This run uses the IHP SG13G2 PDK with a modified .lib file. The gates' delay, capacitance and power values were changed, so the results differ from those of the original IHP SG13G2. The other PDK files (.lef, .gds, wire RC) are unchanged.

--- config.mk ---
export PLATFORM = ihp-sg13g2
export DESIGN_NAME = arbitrate_round
export DESIGN_NICKNAME = d
export VERILOG_FILES = /design/src/rtl/arbitrate_round.sv
export SDC_FILE = /design/constraint.sdc
export NUM_CORES = 1
export LEC_CHECK = 0
export BUFFER_PORTS_ARGS = -buffer_cell sg13g2_buf_2
export CAP_MARGIN = 20
export CORE_MARGIN = 20
export CORE_UTILIZATION = 46
export DETAILED_ROUTE_END_ITERATION = 10
export HOLD_SLACK_MARGIN = 0.1
export LIB_FILES = /design/modified/sg13g2_stdcell_typ_1p20V_25C.lib
export MAX_ROUTING_LAYER = Metal4
export PLACE_DENSITY = 0.89
export SYNTH_ARGS = -nofsm -noshare
export SYNTH_HDL_FRONTEND = slang
export SYNTH_SLANG_ARGS = --single-unit
--- constraint.sdc ---
create_clock -name clk -period 1.59 [get_ports clk]
set_input_delay 0.0795 -clock clk [delete_from_list [all_inputs] [get_ports clk]]
set_output_delay 0.0795 -clock clk [all_outputs]
set_load 0.005 [all_outputs]
--- src/rtl/arbitrate_round.sv ---
// ---------------------------------------------------------------------------
// arbitrate_round
//
// Round-based N-to-1 arbiter. Every enabled, requesting channel is served
// exactly once per round. The granted channel's data word is forwarded on the
// m stream and its index on the n stream. Each stream has its own handshake.
// When every enabled channel has been served, done pulses for one cycle and a
// fresh round starts on its own.
//
// Optional feature macro: ARBITRATE_ROUND_RR_EN
//   defined   : grant = first eligible channel at or after a rotating pointer
//   undefined : grant = lowest-index eligible channel (no pointer register)
//
// Parameters
//   W      data width per channel
//   N      channel count (>= 2)
//
// Ports
//   clk      in   clock
//   rst      in   asynchronous active-low reset
//   en       in   [N]    channel enable mask
//   s_stb    in   [N]    per-channel request strobe
//   s_dat    in   [N*W]  per-channel data, channel i at [i*W +: W]
//   s_rdy    out  [N]    per-channel accept, one-hot or zero
//   n_rdy    in          index consumer ready
//   n_stb    out         index valid
//   n_dat    out  [IW]   granted channel index
//   m_rdy    in          data consumer ready
//   m_stb    out         data valid
//   m_dat    out  [W]    granted channel data
//   done     out         one-cycle pulse after a round completes
// ---------------------------------------------------------------------------
module arbitrate_round #(
    parameter int W = 16,
    parameter int N = 4,
    localparam int IW = $clog2(N)
) (
    input  logic            clk,
    input  logic            rst,
    input  logic [N-1:0]    en,
    input  logic [N-1:0]    s_stb,
    input  logic [N*W-1:0]  s_dat,
    output logic [N-1:0]    s_rdy,
    input  logic            n_rdy,
    output logic            n_stb,
    output logic [IW-1:0]   n_dat,
    input  logic            m_rdy,
    output logic            m_stb,
    output logic [W-1:0]    m_dat,
    output logic            done
);

    logic [N-1:0]  r_served;
    logic          r_m_stb;
    logic          r_n_stb;
    logic [W-1:0]  r_m_dat;
    logic [IW-1:0] r_n_dat;
    logic          r_done;

    logic [N-1:0]  w_elig;
    logic [N-1:0]  w_grant_oh;
    logic [N-1:0]  w_served_next;
    logic [IW-1:0] w_grant;
    logic          w_found;
    logic          w_slot_free;
    logic          w_capture;
    logic          w_complete;

    assign w_elig      = s_stb & en & ~r_served;
    // Both output slots must be able to take a new word before any capture.
    assign w_slot_free = (~r_m_stb | m_rdy) & (~r_n_stb | n_rdy);

`ifdef ARBITRATE_ROUND_RR_EN
    logic [IW-1:0] r_ptr;
    int            w_idx;

    // Scan N positions starting at the pointer, wrapping at N (not at 2**IW),
    // so indices >= N are never produced.
    always_comb begin
        // NOTE: every always_comb output gets a default first so no path
        // leaves it unassigned, which would otherwise infer a latch.
        w_found = 1'b0;
        w_grant = '0;
        w_idx   = 0;
        for (int k = 0; k < N; k++) begin
            w_idx = int'(r_ptr) + k;
            if (w_idx >= N) begin
                w_idx = w_idx - N;
            end
            if (!w_found && w_elig[w_idx]) begin
                w_found = 1'b1;
                w_grant = IW'(w_idx);
            end
        end
    end
`else
    // Descending scan: the last hit is the lowest eligible index.
    always_comb begin
        w_found = 1'b0;
        w_grant = '0;
        for (int i = N - 1; i >= 0; i--) begin
            if (w_elig[i]) begin
                w_found = 1'b1;
                w_grant = IW'(i);
            end
        end
    end
`endif

    assign w_capture = w_found & w_slot_free;

    always_comb begin
        w_grant_oh = '0;
        if (w_capture) begin
            w_grant_oh[w_grant] = 1'b1;
        end
    end

    assign w_served_next = r_served | w_grant_oh;
    // Channels that are disabled count as served; an empty mask never completes.
    assign w_complete    = (&(w_served_next | ~en)) & (|en);

    // s_rdy is combinational, so it is gated by reset to keep it low while
    // rst is asserted even if a request is present.
    assign s_rdy = rst ? w_grant_oh : '0;

    always_ff @(posedge clk or negedge rst) begin
        if (!rst) begin
            r_m_stb  <= 1'b0;
            r_n_stb  <= 1'b0;
            r_m_dat  <= '0;
            r_n_dat  <= '0;
            r_served <= '0;
            r_done   <= 1'b0;
        end else begin
            // NOTE: sequential state uses non-blocking assignments so every
            // register samples the pre-edge values regardless of statement order.
            if (w_capture) begin
                r_m_dat <= s_dat[int'(w_grant)*W +: W];
                r_n_dat <= w_grant;
                r_m_stb <= 1'b1;
                r_n_stb <= 1'b1;
            end else begin
                // The two streams drain independently of each other.
                if (m_rdy) begin
                    r_m_stb <= 1'b0;
                end
                if (n_rdy) begin
                    r_n_stb <= 1'b0;
                end
            end
            // Round clear wins over recording the completing grant.
            if (w_complete) begin
                r_served <= '0;
            end else begin
                r_served <= w_served_next;
            end
            r_done <= w_complete;
        end
    end

`ifdef ARBITRATE_ROUND_RR_EN
    // The pointer is not reset at round end, so successive rounds rotate.
    always_ff @(posedge clk or negedge rst) begin
        if (!rst) begin
            r_ptr <= '0;
        end else if (w_capture) begin
            r_ptr <= (w_grant == IW'(N - 1)) ? '0 : w_grant + IW'(1);
        end
    end
`endif

    assign m_stb = r_m_stb;
    assign n_stb = r_n_stb;
    assign m_dat = r_m_dat;
    assign n_dat = r_n_dat;
    assign done  = r_done;

endmodule

--- ihp-sg13g2_excerpts/config.mk ---
# Some lines of ihp-sg13g2/config.mk
# The design's config.mk overrides what is set with ?=.
export DONT_USE_CELLS += \
sg13g2_lgcp_1 \
sg13g2_sighold \
sg13g2_slgcp_1 \
sg13g2_dfrbp_2
export CORE_MARGIN ?= 17.5
export PLACE_DENSITY ?= 0.65
export MIN_ROUTING_LAYER    ?= Metal2
export MAX_ROUTING_LAYER    ?= Metal5
--- ihp-sg13g2_excerpts/tech.lef ---
# Some lines of ihp-sg13g2/lef/sg13g2_tech.lef
LAYER Metal1
  TYPE ROUTING ;
  DIRECTION HORIZONTAL ;
  PITCH 0.42 ;
  WIDTH 0.16 ;
END Metal1
LAYER Metal2
  TYPE ROUTING ;
  DIRECTION VERTICAL ;
  PITCH 0.48 ;
  WIDTH 0.20 ;
END Metal2
LAYER Metal3
  TYPE ROUTING ;
  DIRECTION HORIZONTAL ;
  PITCH 0.42 ;
  WIDTH 0.20 ;
END Metal3
LAYER Metal4
  TYPE ROUTING ;
  DIRECTION VERTICAL ;
  PITCH 0.48 ;
  WIDTH 0.20 ;
END Metal4
LAYER Metal5
  TYPE ROUTING ;
  DIRECTION HORIZONTAL ;
  PITCH 0.42 ;
  WIDTH 0.20 ;
END Metal5
# Some lines of ihp-sg13g2/lef/sg13g2_stdcell.lef
SITE CoreSite
  CLASS CORE ;
  SIZE 0.48 BY 3.78 ;
END CoreSite
--- ihp-sg13g2_excerpts/setRC.tcl ---
# Some lines of ihp-sg13g2/setRC.tcl
# Resistance in kohm and capacitance in pF, per um of wire. Final timing uses extracted values instead.
set_layer_rc -layer Metal2 -resistance 2.53519E-03 -capacitance 1.69121E-04
set_layer_rc -layer Metal3 -resistance 1.54329E-03 -capacitance 1.82832E-04
set_layer_rc -layer Metal4 -resistance 6.31424E-04 -capacitance 1.66454E-04
set_layer_rc -layer Metal5 -resistance 6.84051E-04 -capacitance 8.57431E-05
set_wire_rc -signal -resistance 2.07259E-03 -capacitance 1.73072E-04
set_wire_rc -clock -resistance 2.48603E-03 -capacitance 1.44812E-04
--- ihp-sg13g2_excerpts/modified/cells.lib ---
/* modified .lib: these are not the original PDK's values */
/* An excerpt, not the whole library; the values are the modified ones that the flow read. Cells:
   for some kinds of gate, the type with the most instances after synthesis (run 1). Some cells of
   the worst setup path after synthesis (run 1) are included. Delay tables are given for some arcs
   of that path, cut to the rows and columns near its slews and loads. Where several tables fit an
   arc's edges, the slowest sets its delay; tables that set no delay on this path are left out. The
   other tables are samples, cut to their first index points. Everything else is left out. */
/* /design/modified/sg13g2_stdcell_typ_1p20V_25C.lib (modified) */
library (sg13g2_stdcell_typ_1p20V_25C) {
  delay_model : table_lookup;
  capacitive_load_unit (1,pf);
  leakage_power_unit : "1pW";
  time_unit : "1ns";
  voltage_unit : "1V";
  input_threshold_pct_fall : 50;
  input_threshold_pct_rise : 50;
  nom_voltage : 1.2;
  output_threshold_pct_fall : 50;
  output_threshold_pct_rise : 50;
  slew_lower_threshold_pct_fall : 20;
  slew_lower_threshold_pct_rise : 20;
  slew_upper_threshold_pct_fall : 80;
  slew_upper_threshold_pct_rise : 80;
  power_lut_template (POWER_7x7ds1) {
    variable_1 : input_transition_time;
    variable_2 : total_output_net_capacitance;
  }
  lu_table_template (TIMING_DELAY_7x7ds1) {
    variable_1 : input_net_transition;
    variable_2 : total_output_net_capacitance;
  }
  power_lut_template (passive_POWER_7x1ds1) {
    variable_1 : input_transition_time;
  }
  cell (sg13g2_a221oi_1) {
    area : 14.5152;
    cell_leakage_power : 131.02;
    pin (Y) {
      direction : "output";
      function : "!((A1*A2)+(B1*B2)+C1)";
      internal_power () {
        related_pin : "C1";
        rise_power (POWER_7x7ds1) {
          index_1 ("0.0186, 0.0966");
          index_2 ("0.001, 0.0234");
          values ( \
            "0.00603257, 0.00653837", \
            "0.00580064, 0.00615152" \
          );
        }
      }
    }
    pin (A1) {
      direction : "input";
      capacitance : 0.00355986;
    }
    pin (A2) {
      direction : "input";
      capacitance : 0.00360296;
    }
    pin (B1) {
      direction : "input";
      capacitance : 0.00350944;
    }
    pin (B2) {
      direction : "input";
      capacitance : 0.00362471;
    }
    pin (C1) {
      direction : "input";
      capacitance : 0.00342708;
    }
  }
  cell (sg13g2_a22oi_1) {
    area : 10.8486;
    pin (Y) {
      direction : "output";
      function : "!((A1*A2)+(B1*B2))";
      timing () {
        related_pin : "B1";
        timing_sense : negative_unate;
        timing_type : combinational;
        when : "(A1 * !A2)";
        cell_rise (TIMING_DELAY_7x7ds1) {
          index_1 ("0.0186, 0.0966");
          index_2 ("0.001, 0.0234");
          values ( \
            "0.055872, 0.185499", \
            "0.0858417, 0.220722" \
          );
        }
      }
    }
    pin (A1) {
      direction : "input";
      capacitance : 0.00372433;
    }
    pin (A2) {
      direction : "input";
      capacitance : 0.00371483;
    }
    pin (B1) {
      direction : "input";
      capacitance : 0.00364544;
    }
    pin (B2) {
      direction : "input";
      capacitance : 0.00361847;
    }
  }
  cell (sg13g2_and2_1) {
    area : 9.072;
    cell_leakage_power : 156.875;
    pin (X) {
      direction : "output";
      function : "(A*B)";
      timing () {
        related_pin : "A";
        timing_sense : positive_unate;
        timing_type : combinational;
        cell_rise (TIMING_DELAY_7x7ds1) {
          index_1 ("0.0186, 0.0966, 0.174");
          index_2 ("0.001, 0.0234");
          values ( \
            "0.0629826, 0.128328", \
            "0.0935628, 0.159833", \
            "0.11363, 0.180685" \
          );
        }
      }
    }
    pin (A) {
      direction : "input";
      capacitance : 0.00244086;
    }
    pin (B) {
      direction : "input";
      capacitance : 0.00243468;
    }
  }
  cell (sg13g2_buf_1) {
    area : 7.2576;
    cell_leakage_power : 98.1821;
    pin (X) {
      direction : "output";
      function : "A";
    }
    pin (A) {
      direction : "input";
      capacitance : 0.00224076;
    }
  }
  cell (sg13g2_buf_8) {
    area : 23.5872;
    pin (X) {
      direction : "output";
      function : "A";
      timing () {
        related_pin : "A";
        timing_sense : positive_unate;
        timing_type : combinational;
        cell_rise (TIMING_DELAY_7x7ds1) {
          index_1 ("0.0186, 0.0966, 0.174, 0.3294");
          index_2 ("0.001, 0.1872");
          values ( \
            "0.0798947, 0.184057", \
            "0.13396, 0.239804", \
            "0.169135, 0.277786", \
            "0.219997, 0.33503" \
          );
        }
      }
    }
    pin (A) {
      direction : "input";
      capacitance : 0.00848012;
    }
  }
  cell (sg13g2_dfrbpq_1) {
    area : 48.9888;
    cell_leakage_power : 372.677;
    pin (Q) {
      direction : "output";
      function : "IQ";
      timing () {
        related_pin : "CLK";
        timing_sense : non_unate;
        timing_type : rising_edge;
        cell_rise (TIMING_DELAY_7x7ds1) {
          index_1 ("0.0186, 0.0966");
          index_2 ("0.001, 0.0234");
          values ( \
            "0.234468, 0.332334", \
            "0.290824, 0.389553" \
          );
        }
      }
    }
    pin (CLK) {
      direction : "input";
      capacitance : 0.00304665;
      internal_power () {
        rise_power (passive_POWER_7x1ds1) {
          index_1 ("0.0186, 0.0966");
          values ( \
            "0.0122619, 0.0118332" \
          );
        }
      }
    }
    pin (D) {
      direction : "input";
      capacitance : 0.00156158;
    }
    pin (RESET_B) {
      direction : "input";
      capacitance : 0.00559533;
    }
    ff (IQ,IQN) {
      clear : "RESET_B'";
      clocked_on : "CLK";
      next_state : "D";
    }
  }
  cell (sg13g2_inv_1) {
    area : 5.4432;
    cell_leakage_power : 88.8345;
    pin (Y) {
      direction : "output";
      function : "!(A)";
      timing () {
        related_pin : "A";
        timing_sense : negative_unate;
        timing_type : combinational;
        cell_rise (TIMING_DELAY_7x7ds1) {
          index_1 ("0.0186, 0.0966, 0.174");
          index_2 ("0.001, 0.0234, 0.039");
          values ( \
            "0.0335205, 0.138382, 0.208863", \
            "0.0649284, 0.207628, 0.280917", \
            "0.0806187, 0.262479, 0.344316" \
          );
        }
      }
    }
    pin (A) {
      direction : "input";
      capacitance : 0.00324022;
    }
  }
  cell (sg13g2_mux2_1) {
    area : 18.144;
    cell_leakage_power : 327.631;
    pin (X) {
      direction : "output";
      function : "(!S*A0)+(S*A1)";
      timing () {
        related_pin : "A0";
        timing_sense : positive_unate;
        timing_type : combinational;
        cell_rise (TIMING_DELAY_7x7ds1) {
          index_1 ("0.0186, 0.0966, 0.174");
          index_2 ("0.001, 0.0234");
          values ( \
            "0.0917597, 0.173782", \
            "0.133007, 0.215416", \
            "0.161076, 0.244522" \
          );
        }
      }
    }
    pin (A0) {
      direction : "input";
      capacitance : 0.00330885;
    }
    pin (A1) {
      direction : "input";
      capacitance : 0.00343269;
    }
    pin (S) {
      direction : "input";
      capacitance : 0.00600987;
    }
  }
  cell (sg13g2_nand2_2) {
    area : 10.8864;
    pin (Y) {
      direction : "output";
      function : "!(A*B)";
      timing () {
        related_pin : "A";
        timing_sense : negative_unate;
        timing_type : combinational;
        cell_fall (TIMING_DELAY_7x7ds1) {
          index_1 ("0.0186, 0.0966, 0.174");
          index_2 ("0.001, 0.0468");
          values ( \
            "0.0308125, 0.142621", \
            "0.0540173, 0.188572", \
            "0.0671099, 0.228486" \
          );
        }
      }
    }
    pin (A) {
      direction : "input";
      capacitance : 0.00626261;
    }
    pin (B) {
      direction : "input";
      capacitance : 0.00639871;
    }
  }
  cell (sg13g2_nand3_1) {
    area : 9.072;
    cell_leakage_power : 81.0819;
    pin (Y) {
      direction : "output";
      function : "!(A*B*C)";
      internal_power () {
        related_pin : "C";
        rise_power (POWER_7x7ds1) {
          index_1 ("0.0186, 0.0966");
          index_2 ("0.001, 0.0234, 0.039");
          values ( \
            "0.00251464, 0.00252738, 0.00248503", \
            "0.00228763, 0.0024133, 0.0024071" \
          );
        }
      }
    }
    pin (A) {
      direction : "input";
      capacitance : 0.00322534;
    }
    pin (B) {
      direction : "input";
      capacitance : 0.00337063;
    }
    pin (C) {
      direction : "input";
      capacitance : 0.00333667;
    }
  }
  cell (sg13g2_nor2_2) {
    area : 10.8864;
    pin (Y) {
      direction : "output";
      function : "!(A+B)";
      timing () {
        related_pin : "A";
        timing_sense : negative_unate;
        timing_type : combinational;
        cell_rise (TIMING_DELAY_7x7ds1) {
          index_1 ("0.0186, 0.0966");
          index_2 ("0.0234, 0.039");
          values ( \
            "0.148684, 0.212184", \
            "0.191657, 0.256271" \
          );
        }
      }
    }
    pin (A) {
      direction : "input";
      capacitance : 0.00522299;
    }
    pin (B) {
      direction : "input";
      capacitance : 0.00504389;
    }
  }
  cell (sg13g2_nor2b_1) {
    area : 9.072;
    cell_leakage_power : 144.586;
    pin (Y) {
      direction : "output";
      function : "!(A+!B_N)";
    }
    pin (A) {
      direction : "input";
      capacitance : 0.00263113;
    }
    pin (B_N) {
      direction : "input";
      capacitance : 0.00203934;
    }
  }
  cell (sg13g2_o21ai_1) {
    area : 9.072;
    cell_leakage_power : 119.042;
    pin (Y) {
      direction : "output";
      function : "!((A1+A2)*B1)";
      timing () {
        related_pin : "A1";
        timing_sense : negative_unate;
        timing_type : combinational;
        cell_rise (TIMING_DELAY_7x7ds1) {
          index_1 ("0.0186, 0.0966");
          index_2 ("0.001, 0.0234, 0.039");
          values ( \
            "0.0594889, 0.199028, 0.294576", \
            "0.08486, 0.227868, 0.323668" \
          );
        }
      }
    }
    pin (A1) {
      direction : "input";
      capacitance : 0.00296696;
    }
    pin (A2) {
      direction : "input";
      capacitance : 0.00293973;
    }
    pin (B1) {
      direction : "input";
      capacitance : 0.00282447;
    }
  }
}
The following results are with the modified .lib, not the original.
# == Word level (Yosys, flattened, before mapping) ==
# Index checks and enable logic that the tools add are counted.
# word_totals
reg_bits,25
elab_cells,44
inputBits,76
out_inout_bits,25
# op_classes
magnitude_cmp,2
bitwise_logic,13
mux,17
shifts,1
n_reduce_logical,5
# op_table
op,count
$shiftx 64x7->16,1
$mux 4,3
$mux 1,9
$and 4x4->4,2
$mux 2,4
$not 4->4,2
$or 4x4->4,2
$reduce_and 4->1,1
$reduce_bool 2->1,2
$reduce_or 4->1,1
$and 1x1->1,3
$lt 2x3->1 const B,1
$demux 1 s2,1
$ge 2x1->1 const B,1
$not 1->1,2
$or 1x1->1,2
$logic_and 1x1->1,1

# == Logic depth before layout (Yosys ltp) ==
# Gate-level depths: netlist (run 1).
# logic_depth
ltp_word,16
ltp_mapped,8
mapped_depth_nobuf,5

# == Least setup slack after synthesis (run 1) ==
# No wires, ideal clock.
# synth_timing
path_type,reg-to-reg
start,register r_served[0]
end,"register r_m_dat[0], in the netlist m_dat[0]"
period_less_slack_ns,1.379
setup_slack_ns,0.211
arrival_ns,1.186
setup_time_ns,0.193
path_buffers,2
required_time_ns,1.397
stages_incl_launch_ff,8
path_cell_list,dfrbpq_1 -> nand3b_1 -> buf_8 -> nand2_2 -> nor2_2 -> buf_8 -> a221oi_1 -> a22oi_1
# synth_via
elab_chain_cells,4
word_cells_on_any_way,6
classes_between,1 x shift; 2 x mux; 3 x bitwise
# synth_lines
element,line_no,text
"start, declared",53,logic [N-1:0] r_served;
"start signal, assigned",156,r_served <= w_served_next;
$not 4->4 (*),69,assign w_elig = s_stb & en & ~r_served;
$and 4x4->4 (*),69,
$mux 2 or $mux 1 (tied branches),102,if (w_elig[i]) begin
$shiftx 64x7->16 or $and 1x1->1 (tied branches),"139, 110",
"end signal, assigned",139,r_m_dat <= s_dat[int'(w_grant)*W +: W];
"end, declared",56,logic [W-1:0] r_m_dat;
# Mark *: on every way between the ends. The rest lies on a longest branch, timed or not.
# A chain may end at the register's enable or synchronous reset.

# == Worst setup path after layout (run 1) ==
# layout_timing
start,register r_served[2]
end,output port s_rdy[2]
# layout_via
elab_chain_cells,11
word_cells_on_any_way,16
classes_between,2 x order compare; 10 x mux; 3 x bitwise; 1 x reduce/logical
# layout_lines
element,line_no,text
$not 4->4 (*),69,
$and 4x4->4 (*),69,
$mux 2 (3 in series),102,
$lt 2x3->1 (not written as such) or $ge 2x1->1 (tied branches),115,w_grant_oh[w_grant] = 1'b1;
$logic_and 1x1->1 (not written as such),115,
$mux 1 (not written as such),115,
$demux 1 s2,115,
$mux 4 (*),114,if (w_capture) begin
$mux 4 (*),125,assign s_rdy = rst ? w_grant_oh : '0;
"end, declared",43,"output logic [N-1:0] s_rdy,"
# Marked as above.

# == The excerpt's cells in the synthesized netlist (run 1) ==
# synth_cells_by_type
cell_type,count,area_um2
nand3_1,35,317.5
dfrbpq_1,25,1224.7
o21ai_1,20,181.4
inv_1,19,103.4
a221oi_1,17,246.8
a22oi_1,16,173.6
buf_1,6,43.5
buf_8,5,117.9
nor2b_1,5,45.4
and2_1,3,27.2
nand2_2,2,21.8
nor2_2,2,21.8
mux2_1,1,18.1
other types (13),36,368.3
total,192,2911.5

# == Worst setup path after synthesis (run 1), arc by arc ==
# No wires, ideal clock.
# synth_path_start
path_type,reg-to-reg
launch_clk_at_ns,0.0000
# synth_arcs
cell_type,pins,edges,in_slew_ns,output_load_pF,cell_delay_ns
dfrbpq_1,CLK -> Q,rise -> rise,0.0000,0.0088,0.2549
nand3b_1,A_N -> Y,rise -> rise,0.0704,0.0086,0.1102
buf_8,A -> X,rise -> rise,0.0582,0.0335,0.1257
nand2_2,A -> Y,rise -> fall,0.0454,0.0170,0.0806
nor2_2,A -> Y,fall -> rise,0.0797,0.0379,0.2422
buf_8,A -> X,rise -> rise,0.2440,0.0351,0.2125
a221oi_1,A2 -> Y,rise -> fall,0.0583,0.0035,0.0817
a22oi_1,B1 -> Y,fall -> rise,0.0697,0.0016,0.0788
# synth_path_end
arrival_ns,1.1865
required_time_ns,1.3970
setup_slack_ns,0.2106

The following results are with the modified .lib, not the original.
==> impl_metrics.json, run 1 <==
{
  "r2r-start": "r_served[2]",
  "arrival_ps": 1650,
  "worst_slew_pin_slew_ps": 415,
  "grt_pass1_wl_um": 16400,
  "r2r_slack_ps": -90,
  "setup_viol": 16,
  "final_area_um2": 5020,
  "clock_path_buffers": 2,
  "hold-path-endpoint": "m_dat[6]",
  "end_kind": "primary output",
  "hold_depth": 3,
  "drt-total-wl_um": 12900,
  "synth_cell_types": 26,
  "syn_area_um2": 2910,
  "synth-seq-cells": 25,
  "htreeDepth": 2,
  "nWellTaps": 0,
  "grt_util_all_layers": 0.150,
  "syn_inst": 192,
  "max-vdd-ir-drop_v": 0.00879,
  "grt_overflow_total": 0,
  "dr.pass1.iters": 7,
  "initialDrtViolationCount": 271,
  "numPortBuffers": 100,
  "avgSynthCellArea_um2": 15.2,
  "layout_setup_ws_ps": -141,
  "final_cell_mix": "buf_2, dlygate4sd3_1, nand3_1",
  "coreArea_um2": 5990,
  "reg2reg_depth": 7,
  "final_nets": 456,
  "place.gp.congestion": 0.678,
  "path_max_fanout": 5,
  "slew_viol_final": 0,
  "io_pins": 101,
  "dp_cells": 306,
  "antenna_left": 0,
  "power.density_nw_per_um2": 705,
  "drt-metal2-wl_um": 6250,
  "crit_type": "reg2out",
  "grt_max_degree": 9,
  "stdcell_count": 381,
  "fin_skew_ps": 12.3,
  "r2r_end": "m_dat[0]",
  "ys_seq_area_frac": 0.421,
  "outcome": "complete, but fails checks",
  "synth_nets": 268,
  "wl_metal4_um": 2110,
  "drv_fanout": 0,
  "cts.sinks": 25,
  "area_delta_synth_final_pct": 72.2,
  "n_antenna_cell": 0,
  "finalCritPeriodShare": 1.09,
  "antenna_found_initial": 0,
  "power.leakage_uw": 0.116,
  "num_rows": 20,
  "cts_made_buffers": 5,
  "crit_required_ps": 1510,
  "hpwlAfterDp_um": 7590,
  "power_uw": 3540,
  "first_global_vias": 2221,
  "mostFrequentLayoutCell": "buf_2",
  "cts_root_buf": "buf_4",
  "drive_gt1_frac": 0.367,
  "start_util": 0.486,
  "path_clk_slew_ps": 80,
  "rsz0062_at_grt": "true",
  "hp-class": "in2reg",
  "die_y_um": 120,
  "hold_path_startpoint": "s_dat[54]",
  "max_freq_ghz": 0.578,
  "vias": 2566,
  "wl_per_cell_um": 33.9,
  "clock_latency_ps": 300,
  "wl_metal3_um": 4540,
  "violations": "setup timing",
  "min_period_ps": 1730,
  "start_kind": "flip-flop",
  "slew_headroom": 0.835,
  "final_util": 0.838,
  "post_dp_cell_area_um2": 3820,
  "synth_warnings": 1,
  "die_w_um": 120,
  "cts_tree": "built",
  "vias_per_cell": 6.73,
  "die_area_um2": 14300,
  "drc": 0,
  "finalHoldViolations": 0,
  "drv_cap": 0
}
[cells in the mapped netlist (all sizes together)]
cell	count	area [µm²]
nand3b	4	50.8
o21ai	20	181
buf	16	223
nand2	6	50.8
a21oi	7	63.5
a22oi	16	174
a221oi	17	247
dfrbpq	25	1220
nor4	1	10.9
nand4	2	21.8
dlygate4sd2	1	14.5
and2	3	27.2
and3	1	12.7
nor2	5	43.5
nand2b	7	68.9
nor2b	6	58.1
nand3	35	318
inv	19	103
mux2	1	18.1
[state kept, by name, summed over array words and instances (netlist names)]
name / count
done: 1
m_dat: 16
m_stb: 1
n_dat: 2
n_stb: 1
r_served: 4
[worst max path at each step]
stage | from | endpoint
4_1_cts | r_served[2] | s_rdy[3]
2_1_floorplan | r_served[0] | m_dat[0]
3_3_place_gp | r_served[0] | m_dat[3]
5_1_grt | r_served[2] | s_rdy[2]
6_report | r_served[2] | s_rdy[2]
3_5_place_dp | r_served[0] | m_dat[1]
[kinds of logic after synthesis]
kind of cell    synth area share
mux                      0.00623
flops                      0.421
buf+inv                    0.117
compound gates             0.229
simple gates               0.227
[critical path: stages (launching register included)]
cell	delay (ps)
dfrbpq_2	310
nand3b_1	280
nor2_2	230
buf_8	190
nor2b_1	170
buf_2	170
[per-stage QoR]
step                      setup TNS (ps)  setup WS (ps)  hold slack, ps
final                               -756           -141            99.1
after global routing               -2610           -231             111
after CTS                          -7.58          -7.58             101
after detailed placement               0           60.6             349
after global placement                 0           92.3             347
after floorplan                        0            211             225
[where the power goes]
| group | internal (µW) | switching, µW | total, µW |
|---|---|---|---|
| logic | 929 | 732 | 1660 |
| registers | 1410 | 116 | 1530 |
| clock network | 189 | 158 | 347 |
| total | 2530 | 1010 | 3540 |
[layout make-up]
| cell class | instances | area (µm²) |
|---|---|---|
| Inverter | 19 | 103 |
| Clock buffer | 5 | 72.6 |
| Multi-Input combinational cell | 131 | 1380 |
| Sequential cell | 25 | 1230 |
| Timing Repair Buffer | 198 | 2210 |
| Clock inverter | 3 | 16.3 |
| Fill cell | 198 | 973 |
[routing by layer]
metal | GRT usage | vias to the layer above | part of all wire
Metal5 | - | - | 0
Metal2 | 0.302 | 1173 | 0.48
Metal4 | 0.0166 | 0 | 0.16
Metal3 | 0.136 | 285 | 0.35
Metal1 | - | 1108 | -
[timing repair]
| action | in CTS | in global routing |
|---|---|---|
| setup buffers | 9 | 12 |
| hold endpoints to repair | 18 | 0 |
| setup endpoints to repair | 2 | 27 |
| hold buffers | 46 | 0 |
| resized for setup | 5 | 30 |
| pin swaps | 2 | 20 |
Power figures use the tool's default switching activity.
==> inputs of run 2 (changes only) <==
--- a/config.mk
+++ b/config.mk
@@ -7,13 +7,14 @@
 export LEC_CHECK = 0
 export BUFFER_PORTS_ARGS = -buffer_cell sg13g2_buf_2
 export CAP_MARGIN = 20
+export CORE_ASPECT_RATIO = 0.6
 export CORE_MARGIN = 20
-export CORE_UTILIZATION = 46
+export CORE_UTILIZATION = 42
 export DETAILED_ROUTE_END_ITERATION = 10
-export HOLD_SLACK_MARGIN = 0.1
+export HOLD_SLACK_MARGIN = 0.08
 export LIB_FILES = /design/modified/sg13g2_stdcell_typ_1p20V_25C.lib
 export MAX_ROUTING_LAYER = Metal4
-export PLACE_DENSITY = 0.89
+export PLACE_DENSITY = 0.86
 export SYNTH_ARGS = -nofsm -noshare
 export SYNTH_HDL_FRONTEND = slang
 export SYNTH_SLANG_ARGS = --single-unit
==> constraint.sdc (replaced) <==
create_clock -name clk -period 1.4 [get_ports clk]
set_input_delay 0.07 -clock clk [delete_from_list [all_inputs] [get_ports clk]]
set_output_delay 0.07 -clock clk [all_outputs]
set_load 0.005 [all_outputs]
The following results are with the modified .lib, not the original.
==> impl_metrics.json, run 2 (same netlist as run 1, synthesis figures left out) <==
{
  "pwr-share-clk": 0.094,
  "switching_share": 0.265,
  "coreArea_um2": 6470,
  "fill_cells": 256,
  "reg2reg_depth": 7,
  "start_kind": "flip-flop",
  "worst_slew_pin_slew_ps": 286,
  "largest_reg_flops": 16,
  "path_clk_slew_ps": 70,
  "die_y_um": 105,
  "hp-class": "in2reg",
  "vias_per_cell": 6.28,
  "first_global_vias": 2329,
  "drc": 0,
  "clock_path_buffers": 2,
  "drv_cap": 0,
  "r2r_end": "m_dat[4]",
  "highest_layer": "Metal4",
  "setup_viol": 26,
  "violations": "setup timing",
  "min_period_ps": 1640,
  "drt-total-wl_um": 11200,
  "path_max_fanout": 7,
  "rsz0062_at_grt": "true",
  "power.density_nw_per_um2": 828,
  "dr.pass1.iters": 4,
  "crit_required_ps": 1520,
  "finalCritPeriodShare": 1.17,
  "outcome": "complete, but fails checks",
  "stdcell_count": 373,
  "die_w_um": 148,
  "vias": 2344,
  "grt_util_all_layers": 0.138,
  "critPathCapture": "m_dat[4]",
  "internal-power_uw": 2980,
  "initialDrtViolationCount": 223,
  "num_rows": 16,
  "numPortBuffers": 100,
  "hold_slack_ps": 80.5,
  "die_area_um2": 15400,
  "final_nets": 448,
  "drive_gt1_frac": 0.389,
  "area_delta_synth_final_pct": 67.7,
  "power_uw": 4050,
  "max_freq_ghz": 0.611,
  "drt-metal2-wl_um": 5300,
  "grt_overflow_total": 0,
  "crit_type": "reg2reg",
  "grt_pass1_wl_um": 16800,
  "cts_tree": "built",
  "layout_setup_ws_ps": -238,
  "dp_cells": 310,
  "start_util": 0.450,
  "slew_headroom": 0.886,
  "mostFrequentLayoutCell": "buf_2",
  "cts_root_buf": "buf_4",
  "end_kind": "flip-flop",
  "post_dp_cell_area_um2": 3880,
  "fin_setup_tns_ps": -4180,
  "antenna_left": 0,
  "p_comb_frac": 0.481,
  "fin_skew_ps": 5.61,
  "max-vdd-ir-drop_v": 0.0116,
  "r2r-start": "r_served[1]",
  "cts.sinks": 25,
  "crit_path_start": "r_served[1]",
  "hpwlAfterDp_um": 7870,
  "clock_latency_ps": 300,
  "wl_metal4_um": 836,
  "htreeDepth": 2,
  "slew_viol_final": 0,
  "n_antenna_cell": 0,
  "grt_max_degree": 9,
  "io_pins": 101,
  "wl_per_cell_um": 30.1,
  "arrival_ps": 1760,
  "final_cell_mix": "buf_2, nand3_1, dlygate4sd3_1",
  "drv_fanout": 0,
  "cts_made_buffers": 5,
  "place.gp.congestion": 0.796,
  "p_seq_frac": 0.425,
  "wl_metal3_um": 5070,
  "finalHoldViolations": 0,
  "nWellTaps": 0,
  "p_sw_uw": 1070,
  "final_area_um2": 4880,
  "power.leakage_uw": 0.154,
  "r2r_slack_ps": -240,
  "antenna_found_initial": 0
}
==> run 2: worst min path at each step <==
stage              start        end  slack [ps]  cells after the start
2_1_floorplan        rst       done         220                      0
3_3_place_gp   s_dat[15]  m_dat[15]         340                      3
3_5_place_dp   s_dat[13]  m_dat[13]         340                      3
4_1_cts        s_dat[34]   m_dat[2]          80                      3
5_1_grt        s_dat[46]  m_dat[14]          90                      3
6_report       s_dat[37]   m_dat[5]          80                      3
==> run 2: power by group through the flow <==
stage                     Combinational (µW)  Sequential [µW]  Clock (µW)
after floorplan                          869             1720           0
after global placement                  1450             1720           0
after detailed placement                1490             1730           0
after CTS                               1800             1710         379
after global routing                    2090             1740         405
final                                   1950             1720         380
==> run 2: metrics by stage <==
stage | worst slack (ps) | util
floorplan | 20.6 | -
global placement | -1.41 | 0.600
detailed placement | -22.5 | 0.600
CTS | -139 | 0.741
global route | -301 | 0.754
finish | -238 | 0.754
==> run 2: area by class of cell <==
class | count | area [µm²] | share of cell area
clock buffer | 5 | 72.6 | 0.0149
clock inverter | 3 | 16.3 | 0.00334
timing repair buffer | 190 | 2100 | 0.431
sequential | 25 | 1230 | 0.252
multi-input combinational | 131 | 1360 | 0.278
inverter | 19 | 103 | 0.0212
==> run 2: layer usage <==
layer,vias up,track usage
Metal2,1099,0.243
Metal4,0,0.00827
Metal1,1088,-
Metal5,-,-
Metal3,157,0.157
==> run 2: critical path, cell delays in order (launching register included) <==
cell and delay (ps):
dfrbpq_2 310, nand3b_1 270, nand2_2 150, nor2_2 120, buf_8 140, buf_2 180, a221oi_1 200, a22oi_1 100
==> run 2: repair_timing <==
action,CTS,global route
hold endpoints to repair,18,1
setup buffers,19,7
hold buffers,32,1
setup endpoints to repair,20,28
resized for setup,20,14
pin swaps,10,4
==> inputs of run 3 (changes only) <==
--- a/config.mk
+++ b/config.mk
@@ -7,7 +7,7 @@
 export LEC_CHECK = 0
 export BUFFER_PORTS_ARGS = -buffer_cell sg13g2_buf_2
 export CAP_MARGIN = 20
-export CORE_ASPECT_RATIO = 0.6
+export CORE_ASPECT_RATIO = 1.75
 export CORE_MARGIN = 20
 export CORE_UTILIZATION = 42
 export DETAILED_ROUTE_END_ITERATION = 10
The following results are with the modified .lib, not the original.
==> impl_metrics.json, run 3 (same netlist as run 1, synthesis figures left out) <==
{
  "crit_type": "reg2out",
  "place_ws_ps": -57.7,
  "multi_input_area_um2": 1360,
  "hold_slack_ps": 94.1,
  "slowest_delay_ps": 330,
  "crit_chain": "nand3b_1 -> nand2_2 -> nor2_2 -> buf_8 -> nor2b_2 -> buf_2",
  "fin_skew_ps": 9.90,
  "max-vdd-ir-drop_v": 0.0263,
  "numPortBuffers": 100,
  "place.gp.congestion": 0.706,
  "drv_cap": 0,
  "grt_pass1_wl_um": 18000,
  "clock_path_buffers": 2,
  "cpLargestDelayFamily": "simple AND/OR/NAND/NOR gates",
  "start_kind": "flip-flop",
  "setup_viol": 28,
  "hpwlAfterDp_um": 7960,
  "final_area_um2": 5040,
  "grt_max_degree": 9,
  "vias": 2626,
  "drc": 0,
  "path_clk_slew_ps": 80,
  "final_nets": 464,
  "antenna_found_initial": 0,
  "die_w_um": 103,
  "die_area_um2": 15500,
  "num_rows": 28,
  "layout_setup_ws_ps": -253,
  "worst_slew_pin_slew_ps": 344,
  "power.leakage_uw": 0.156,
  "antenna_left": 0,
  "grt_util_all_layers": 0.157,
  "path_max_fanout": 4,
  "fin_setup_tns_ps": -4890,
  "end_kind": "primary output",
  "regArea_um2": 1230,
  "clock_latency_ps": 310,
  "min_period_ps": 1650,
  "violations": "setup timing",
  "initialDrtViolationCount": 362,
  "cts_root_buf": "buf_4",
  "io_pins": 101,
  "slew_headroom": 0.863,
  "cts.sinks": 25,
  "first_global_vias": 2385,
  "coreArea_um2": 6600,
  "vias_per_cell": 6.75,
  "rsz0062_at_grt": "true",
  "slew_viol_final": 0,
  "mostFrequentLayoutCell": "buf_2",
  "grt_overflow_total": 0,
  "hp-class": "in2reg",
  "start_util": 0.441,
  "n_antenna_cell": 0,
  "outcome": "complete, but fails checks",
  "drive_gt1_frac": 0.362,
  "cts_made_buffers": 5,
  "nWellTaps": 0,
  "max_freq_ghz": 0.605,
  "drv_fanout": 0,
  "area_delta_synth_final_pct": 73.1,
  "htreeDepth": 2,
  "crit_required_ps": 1330,
  "wl_per_cell_um": 33.2,
  "post_dp_cell_area_um2": 3870,
  "power.density_nw_per_um2": 820,
  "arrival_ps": 1580,
  "die_y_um": 150,
  "drt-total-wl_um": 12900,
  "cts_tree": "built",
  "finalCritPeriodShare": 1.18,
  "cpMaxStageDelayCell": "dfrbpq_2",
  "path_buf_inv": 2,
  "final_cell_mix": "buf_2, dlygate4sd3_1, nand3_1, buf_1",
  "fill_cells": 251,
  "dr.pass1.iters": 5,
  "finalHoldViolations": 0,
  "largest_reg_flops": 16,
  "final_util": 0.763
}
-- run 3: final cells by class --
class,count,area share
timing repair buffer,206,0.449
multi-input combinational,131,0.269
sequential,25,0.244
inverter,19,0.0205
clock buffer,5,0.0144
clock inverter,3,0.00324
-- run 3: repair_timing --
item,CTS,global route
hold buffers,46,0
resized for setup,14,18
setup buffers,20,7
setup endpoints to repair,25,28
pin swaps,6,8
hold endpoints to repair,18,0
-- run 3: layer usage --
| layer | global-route usage | up-vias | routed length (µm) | part of all wire |
|---|---|---|---|---|
| Metal4 | 0.0309 | 0 | 2270 | 0.18 |
| Metal2 | 0.334 | 1207 | 6640 | 0.51 |
| Metal3 | 0.121 | 303 | 4020 | 0.31 |
| Metal5 | - | - | 0 | 0 |
| Metal1 | - | 1116 | - | - |
-- run 3: worst reg2reg max path, stage by stage, from the launching register on --
cell and delay [ps]:
dfrbpq_2 330, nand3b_1 140, nand2_2 140, nor2_2 200
buf_8 190, buf_2 190, a221oi_1 110, a22oi_1 120
-- run 3: stage by stage --
stage / std cells / power [µW]
floorplan: 192 / 2590
global placement: 310 / 3180
detailed placement: 310 / 3210
CTS: 383 / 3840
global route: 389 / 4280
finish: 389 / 4130
-- run 3: report_power, final --
part	total [µW]	switching [µW]	internal, µW
Clock	404	190	215
Sequential	1740	138	1600
Combinational	1990	848	1140
Total	4130	1180	2960
-- run 3: worst paths after layout --
path	start	end	slack (ps)	depth (start not counted)
setup / recovery	r_served[1]	s_rdy[2]	-250	6
hold / removal	s_dat[51]	m_dat[3]	90	3
setup reg to reg	r_served[1]	m_dat[0]	-220	7
hold reg to reg	n_dat[1]	n_dat[1]	440	2
max in group asynchronous	rst	m_stb	750	2
min in group asynchronous	rst	m_dat[15]	150	1
